`src/rtl/arb_pkg.sv`:
```
// Shared definitions for the four-way round-robin arbiter and its encoder.
package arb_pkg;

  localparam int N_REQ = 4;
  localparam int IDX_W = 2;

  typedef enum logic {
    ST_IDLE  = 1'b0,
    ST_GRANT = 1'b1
  } arb_state_e;

endpackage

```
`src/rtl/rr_arb4_enc_prio_enc4.sv`:
```
// Combinational 4-to-2 priority encoder; bit 0 has the highest priority.
module prio_enc4
  import arb_pkg::*;
(
  input  logic [N_REQ-1:0] in,
  output logic [IDX_W-1:0] out,
  output logic             found
);

  // Scan from the top so the lowest set bit is the last (winning) assignment
  always_comb begin
    out   = '0;
    found = 1'b0;
    for (int i = N_REQ - 1; i >= 0; i--) begin
      if (in[i]) begin
        out   = IDX_W'(i);
        found = 1'b1;
      end
    end
  end

endmodule

```
`src/rtl/rr_arb4_enc.sv`:
```
// Round-robin arbiter granting one of four requesters a shared encoded resource,
// holding the grant until done, withdrawal, hold timeout or disable.
module rr_arb4_enc
  import arb_pkg::*;
#(
  parameter int MAX_HOLD = 16,
  parameter int CNT_W    = 5
) (
  input  logic             clk,
  input  logic             rst_n,
  input  logic             en,
  input  logic [N_REQ-1:0] req,
  input  logic             done,
  output logic [N_REQ-1:0] gnt,
  output logic [IDX_W-1:0] gnt_idx,
  output logic             gnt_valid,
  output logic             timeout
);

  localparam logic [CNT_W-1:0] HOLD_LAST =
    (MAX_HOLD == 0) ? CNT_W'(0) : CNT_W'(MAX_HOLD - 1);

  arb_state_e        state;
  logic [IDX_W-1:0]  ptr;
  logic [CNT_W-1:0]  cnt;

  logic [2*N_REQ-1:0] req_dbl;
  logic [N_REQ-1:0]   req_rot;
  logic [IDX_W-1:0]   enc_out;
  logic               enc_found;
  logic [IDX_W-1:0]   winner;
  logic               withdrawn;
  logic               hold_expired;

  // Rotate requests so the current priority holder sits at bit 0, then map the
  // encoder result back to an absolute requester index
  always_comb begin
    req_dbl      = {req, req};
    req_rot      = req_dbl[ptr +: N_REQ];
    winner       = enc_out + ptr;
    withdrawn    = ~req[gnt_idx];
    hold_expired = (MAX_HOLD != 0) && (cnt == HOLD_LAST);
  end

  prio_enc4 u_prio_enc4 (
    .in    (req_rot),
    .out   (enc_out),
    .found (enc_found)
  );

  // Arbitration FSM with registered grant, index, hold counter and timeout pulse
  always_ff @(posedge clk) begin
    if (!rst_n) begin
      state     <= ST_IDLE;
      ptr       <= '0;
      cnt       <= '0;
      gnt       <= '0;
      gnt_idx   <= '0;
      gnt_valid <= 1'b0;
      timeout   <= 1'b0;
    end else begin
      timeout <= 1'b0;
      case (state)
        ST_IDLE: begin
          if (en && enc_found) begin
            state     <= ST_GRANT;
            gnt       <= N_REQ'(1) << winner;
            gnt_idx   <= winner;
            gnt_valid <= 1'b1;
            cnt       <= '0;
          end
        end
        ST_GRANT: begin
          if (!en) begin
            state     <= ST_IDLE;
            gnt       <= '0;
            gnt_idx   <= '0;
            gnt_valid <= 1'b0;
            cnt       <= '0;
          end else if (done || withdrawn || hold_expired) begin
            state     <= ST_IDLE;
            gnt       <= '0;
            gnt_idx   <= '0;
            gnt_valid <= 1'b0;
            cnt       <= '0;
            ptr       <= gnt_idx + IDX_W'(1);
            timeout   <= hold_expired && !done;
          end else begin
            cnt <= cnt + CNT_W'(1);
          end
        end
        default: state <= ST_IDLE;
      endcase
    end
  end

endmodule

```
`config.mk`:
```
export PLATFORM = asap7
export DESIGN_NAME = rr_arb4_enc
export DESIGN_NICKNAME = d
export VERILOG_FILES = /design/src/rtl/arb_pkg.sv /design/src/rtl/rr_arb4_enc_prio_enc4.sv /design/src/rtl/rr_arb4_enc.sv
export SDC_FILE = /design/constraint.sdc
export NUM_CORES = 1
export LEC_CHECK = 0
export BUFFER_PORTS_ARGS = -buffer_cell BUFx3_ASAP7_75t_R
export CAP_MARGIN = 40
export CORE_MARGIN = 2
export CORE_UTILIZATION = 45
export CORNER = TC
export DETAILED_ROUTE_END_ITERATION = 8
export PLACE_DENSITY = 0.78
export SLEW_MARGIN = 20
export SYNTH_ARGS = -nofsm -noshare
export SYNTH_HDL_FRONTEND = slang
export SYNTH_SLANG_ARGS = --single-unit
```
`constraint.sdc`:
```
# times in ps, capacitances in fF
create_clock -name clk -period 664 [get_ports clk]
set_clock_uncertainty 5 [all_clocks]
set_input_delay 132.8 -clock clk [delete_from_list [all_inputs] [get_ports clk]]
set_output_delay 132.8 -clock clk [all_outputs]
set_load 1 [all_outputs]
```
### After elaboration in Yosys (flattened, before gate mapping)

Index checks and enable logic that the tools add are counted.
W data, S select, Z words.

| word-level totals | value |
|---|---|
| register bits after elaboration | 16 |
| output and inout port bits | 8 |
| logic and storage cells | 56 |

| operators by class | value |
|---|---|
| $add $sub $neg | 3 |
| order comparisons | 1 |
| equality and inequality tests | 3 |
| shifts and indexed selects | 2 |
| muxes and demuxes | 30 |
| bitwise gates (word level) | 2 |
| reductions and logical operators | 8 |

Operator list:

| cell | number |
|---|---|
| $mux W5 | 3 |
| $mux W2 | 7 |
| $mux W4 | 3 |
| $mux W1 | 11 |
| $pmux W5 S2 | 1 |
| $pmux W4 S2 | 1 |
| $shiftx A8 B3 Y4 | 1 |
| $add A5 B1 Y5 const B | 1 |
| $eq A5 B4 Y1 const B | 1 |
| $pmux W1 S2 | 2 |
| $pmux W2 S2 | 1 |
| $reduce_and A4 Y1 | 1 |
| $shl A1 B2 Y4 const A | 1 |
| $lt A2 B3 Y1 const B | 1 |
| $ne A3 B2 Y1 const B | 1 |
| $reduce_and A3 Y1 | 1 |
| $add A2 B1 Y2 const B | 1 |
| $add A2 B2 Y2 | 1 |
| $bmux W1 S2 | 1 |
| $logic_and A1 B1 Y1 | 2 |
| $logic_or A1 B1 Y1 | 2 |
| $ne A2 B2 Y1 const B | 1 |
| $not A1 Y1 | 2 |
| $reduce_and A2 Y1 | 1 |
| $logic_not A1 Y1 | 1 |

### Longest topological paths before layout

| depth | value |
|---|---|
| word-level depth | 9 |
| depth in mapped cells | 6 |
| mapped depth without buffers | 5 |

### By module

Synthesis repeated with hierarchy kept, for this count alone.

| unflattened totals | value |
|---|---|
| cells, all modules | 132 |
| area total of the unflattened synthesis | 15.484 µm² |

By module, submodules not included:

| module | times used | cells each | area an instance (µm²) | seq. area each (µm²) |
|---|---|---|---|---|
| rr_arb4_enc | 1 | 126 | 14.930 | 4.666 |
| prio_enc4 | 1 | 6 | 0.554 | 0.000 |

### Least setup slack after synthesis

No wires, ideal clock.

| path | value |
|---|---|
| path kind | input-to-reg |
| start point | input req[3] |
| end point | register cnt[2] |
| data arrival time | 296.2 ps |
| path slack | 342.6 ps |
| cell stages on the path | 6 |
| cells stage by stage | BUFx3 > OR4x1 > NAND2x2 > AO21x2 > OR2x2 > AND3x2 |

| between the ends | value |
|---|---|
| cells in the longest elaborated chain, start to end | 8 |
| elaborated cells on any way between the ends | 15 |
| classes of those cells | eq/ne: 1; shift: 1; mux: 9; bitwise: 1; reduce/logical: 3 |

Ends and longest elaborated chain:

| item | line | text |
|---|---|---|
| start: declaration | rr_arb4_enc.sv:12 | `input logic [N_REQ-1:0] req,` |
| branches (longest 8 deep; another with $shiftx A8 B3 Y4) | n/a |  |
| end signal: assignment | rr_arb4_enc.sv:89 | `cnt <= cnt + CNT_W'(1);` |
| end: declaration | rr_arb4_enc.sv:25 | `logic [CNT_W-1:0] cnt;` |

Several ways; the timed one is not identified. The select of a mux whose other input is x is not followed.
A chain may end at the register's enable or synchronous reset.

### Worst setup path after layout

| path | value |
|---|---|
| start point | register gnt_idx[0] |
| end point | output gnt_idx[0] |

RTL lines:

| item | line | text |
|---|---|---|
| start: declaration | rr_arb4_enc.sv:15 | `output logic [IDX_W-1:0] gnt_idx,` |
| start signal: assignment | rr_arb4_enc.sv:68 | `gnt_idx <= winner;` |

No word-level cell between the ends.

==> PnR_summary.wiki <==
{| class="wikitable"
! Metric !! Value
|-
| Share of the synthesized area in compound gates (AO/OA/AOI/OAI) || about 30%
|-
| CP max stage cell || DFFHQNx1_ASAP7_75t_R
|-
| Number of buffers inserted during clock tree synthesis || 3
|-
| Worst-case setup margin in the final layout || between 300 and 400 ps
|-
| Number of sinks handled by clock tree synthesis || 16
|-
| Total via count after detailed routing || just under 1000
|-
| Total Nets Final || 135
|-
| Worst-case headroom to the max-slew limit || around four fifths
|-
| Setup slack at placement || about 330 ps
|-
| Pin count of the biggest net entering global routing || 11
|-
| Area of all placed cells without fillers || about 16 um2
|-
| Hold_buf cts || 0
|-
| Number of nets produced by synthesis || between 100 and 150
|-
| Class of the worst hold path || reg2reg
|-
| Gate count of the mapped netlist || 110
|-
| Adder and majority cell fraction of the synthesized area || less than 1%
|-
| Mean routed wirelength per cell || approximately 1.5 um
|-
| Transition at the pin with the smallest max-transition slack || roughly 64 ps
|-
| CTS HTree Levels || 1
|-
| Violation count after the first detailed-routing iteration || 28
|-
| Area growth syn-to-layout || 16.99%
|-
| Wire length of the first global-routing pass || about 400 um
|-
| Maximum vdd ir drop || approximately 1600 uV
|-
| Routed length on M3 || about 120 um
|-
| GRT Overall Usage || ~3.5%
|-
| Post-synthesis sequential element count || 16
|-
| Category of the worst setup path capture point || output pin
|-
| Core Region || approximately 28 um2
|-
| I/O pin count || 16
|-
| Buffers from clock root to sink, at most || 2
|-
| Flop2flop setup slack || 418 ps
|-
| Routed length on M4 || around 19 um
|-
| Share of post-route cells with drive strength above 1 || ~36%
|-
| Run status || finished, final reports clean
|-
| Final Max Tran Viols || 0
|-
| Final wirelength || 242 um
|-
| Average via count per standard cell || about 6.0
|-
| Synthesized area || 13.65 um2
|-
| Input/output buffers || 15
|-
| Startpoint of the worst register-to-register path || state
|-
| Sequential area share after synthesis || approximately a third
|-
| Overall die width || roughly 9.5 um
|-
| Mapped Avg Cell Area || between 0.1 and 0.15 um2
|-
| Static Leakage || about 14 nW
|-
| Time the final worst path needs with I/O delays and setup || a little under 300 ps
|-
| Sum of net half-perimeters after detailed placement || 193.7 um
|-
| Register clock-pin slew on the reported worst setup and hold paths || around 26 ps
|-
| Post-synth cell types || 31
|-
| Total overflow reported by the global router || 0
|-
| Fraction of synthesized cell area in xor and xnor cells || 1.175%
|-
| Total routed wire length on the M2 layer || just over 90 um
|-
| CTS tree || done
|-
| DRC || 0
|-
| Placed inst area || 15.75 um2
|-
| Chain of cells forming the critical path || INVx1, BUFx3
|-
| Final Hold Violating Endpoints || 0
|-
| CP max FO || 4
|-
| Cell depth of the worst hold path || 1
|-
| Initial standard-cell utilization of the core || 48.78%
|-
| Setup_tns || 0 ps
|-
| Weighted congestion reported at the end of routability-driven placement || approximately 0.5
|-
| Depth of the worst register-to-register path || 5
|-
| Worst EP arrival || around 160 ps
|-
| Critical path startpoint category || register
|-
| Standard-cell row count || 19
|-
| Type of the setup path with the least slack || reg2out
|-
| Overall die area || 90.36 um2
|-
| Setup repair bufs after CTS || 0
|-
| Total power consumption of the routed design || 0.05654 mW
|-
| Top achievable clock speed || about 3.4 GHz
|-
| Die Span Y || ~9.5 um
|-
| CP max stage delay || a little under 70 ps
|-
| Simple logic cell fraction of the synthesized area || between 20% and 30%
|-
| Yosys warning count || 1
|-
| Hold wc startpoint || gnt[1]
|-
| Antenna-violating nets left || 0
|-
| Final setup violation count || 0
|-
| Terminating pin of the worst hold path || gnt[1]
|-
| Total iterations of the first detailed-routing run || 2
|-
| Period utilisation layout || between 40 and 50%
|-
| Root buf cell || BUFx2_ASAP7_75t_R
|-
| Setup repair after global routing missed its margin || false
|-
| Clock network latency to the later pin of the worst-skew pair || between 40 and 50 ps
|-
| Largest family of logic cells by synthesized area || compound AO/OA/AOI/OAI gates
|-
| PwrDens || around 3500 mW/mm2
|-
| Endpoint of the most critical register-to-register path || cnt[2]
|-
| Data required time at the worst endpoint || about 530 ps
|-
| Vias in the first global route || between 900 and 1000
|-
| Max-cap violation count || 0
|-
| Number of inserted diodes || 0
|-
| # resized after CTS || 0
|}
## Yosys cell counts
library cell / number / share of area [%]
OAI21x1_ASAP7_75t_R: 2 / 1.7
XOR2x2_ASAP7_75t_R: 1 / 1.2
AO32x1_ASAP7_75t_R: 2 / 1.7
DFFHQNx1_ASAP7_75t_R: 16 / 34
OAI22x1_ASAP7_75t_R: 1 / 1.1
OR3x1_ASAP7_75t_R: 1 / 0.64
OR2x2_ASAP7_75t_R: 5 / 3.2
AO31x2_ASAP7_75t_R: 1 / 1.7
INVx2_ASAP7_75t_R: 1 / 0.43
NOR2x1_ASAP7_75t_R: 5 / 3.2
AO21x1_ASAP7_75t_R: 8 / 5.1
AND2x2_ASAP7_75t_R: 3 / 1.9
AOI22x1_ASAP7_75t_R: 1 / 1.1
AOI21x1_ASAP7_75t_R: 2 / 1.7
NAND3x1_ASAP7_75t_R: 1 / 1.2
AND4x1_ASAP7_75t_R: 2 / 1.5
BUFx3_ASAP7_75t_R: 2 / 1.3
BUFx6f_ASAP7_75t_R: 1 / 1.1
OA21x2_ASAP7_75t_R: 6 / 4.5
MAJx2_ASAP7_75t_R: 1 / 0.96
AO221x1_ASAP7_75t_R: 3 / 3.2
INVx1_ASAP7_75t_R: 18 / 5.8
AO211x2_ASAP7_75t_R: 2 / 3.4
AND3x2_ASAP7_75t_R: 1 / 0.75
OA211x2_ASAP7_75t_R: 2 / 1.7
NAND2x2_ASAP7_75t_R: 1 / 1.1
OR4x1_ASAP7_75t_R: 3 / 2.2
NAND2x1_ASAP7_75t_R: 12 / 7.7
AND3x1_ASAP7_75t_R: 3 / 1.9
AO22x2_ASAP7_75t_R: 2 / 2.1
AO21x2_ASAP7_75t_R: 1 / 0.75
## power breakdown
part / switching (mW) / total [mW] / internal (mW)
Combinational: 0.00638 / 0.0122 / 0.00585
Clock: 0.00872 / 0.0134 / 0.00471
Sequential: 0.00105 / 0.0309 / 0.0298
Total: 0.0162 / 0.0565 / 0.0404
## layout make-up
type	count	area, um2
Multi-Input combinational cell	72	7.815
Sequential cell	16	4.666
Inverter	19	0.8456
Fill cell	160	12.01
Tap cell	38	1.108
Timing Repair Buffer	15	1.312
Clock buffer	3	0.2187
## metrics by stage
stage / hold slack (ps) / cells / util, %
2_1_floorplan: 45.34 / 110 / -
3_3_place_gp: 46.88 / 160 / 56.28
3_5_place_dp: 47.32 / 160 / 56.28
4_1_cts: 46.74 / 163 / 57.06
5_1_grt: 47.88 / 163 / 57.06
6_report: 46.46 / 163 / 57.06
## logic make-up after synthesis
group	count (synthesis)
adders and majority gates	1
and+or+nand+nor	37
AOI/OAI and AO/OA	33
DFF	16
buffers and inverters	22
xor gates and xnor gates	1
## registers in the layout, indices dropped and copies added (netlist names)
| signal | cells |
|---|---|
| cnt | 5 |
| gnt | 4 |
| gnt_idx | 2 |
| ptr | 2 |
| gnt_valid | 1 |
| state | 1 |
| timeout | 1 |
## placed cells by master (no fill, tap or decap), types with 2 or more instances in the layout
| master | Yosys | layout |
|---|---|---|
| AND2x2_ASAP7_75t_R | 3 | 3 |
| AND3x1_ASAP7_75t_R | 3 | 3 |
| AND4x1_ASAP7_75t_R | 2 | 2 |
| AO211x2_ASAP7_75t_R | 2 | 2 |
| AO21x1_ASAP7_75t_R | 8 | 8 |
| AO221x1_ASAP7_75t_R | 3 | 3 |
| AO22x2_ASAP7_75t_R | 2 | 2 |
| AO32x1_ASAP7_75t_R | 2 | 2 |
| AOI21x1_ASAP7_75t_R | 2 | 2 |
| BUFx2_ASAP7_75t_R | 0 | 3 |
| BUFx3_ASAP7_75t_R | 2 | 15 |
| DFFHQNx1_ASAP7_75t_R | 16 | 16 |
| INVx1_ASAP7_75t_R | 18 | 18 |
| NAND2x1_ASAP7_75t_R | 12 | 12 |
| NOR2x1_ASAP7_75t_R | 5 | 5 |
| OA211x2_ASAP7_75t_R | 2 | 2 |
| OA21x2_ASAP7_75t_R | 6 | 6 |
| OAI21x1_ASAP7_75t_R | 2 | 2 |
| OR2x2_ASAP7_75t_R | 5 | 5 |
| OR4x1_ASAP7_75t_R | 3 | 3 |
## worst max-delay path by stage
stage,start,to,slack [ps]
2_1_floorplan,req[3],cnt[2],343
6_report,gnt_idx[0],gnt_idx[0],366
5_1_grt,gnt_idx[0],gnt_idx[0],361
4_1_cts,gnt_idx[0],gnt_idx[0],365
3_5_place_dp,req[2],cnt[2],330
3_3_place_gp,req[2],cnt[2],332
## routing by layer
metal	GRT usage [%]	part of all wire, %	vias to the layer above
M7	0	0	-
M6	0	0	0
M5	2.201	5.4	0
M4	1.268	7.9	12
M3	6.514	48	45
M2	6.954	38	516
M1	-	-	407
## critical path, delay by kind of cell (launching register included)
kind | cells | cell delay, ps
buffers and inverters | 2 | 48
DFF | 1 | 69
Power figures use the tool's default switching activity.
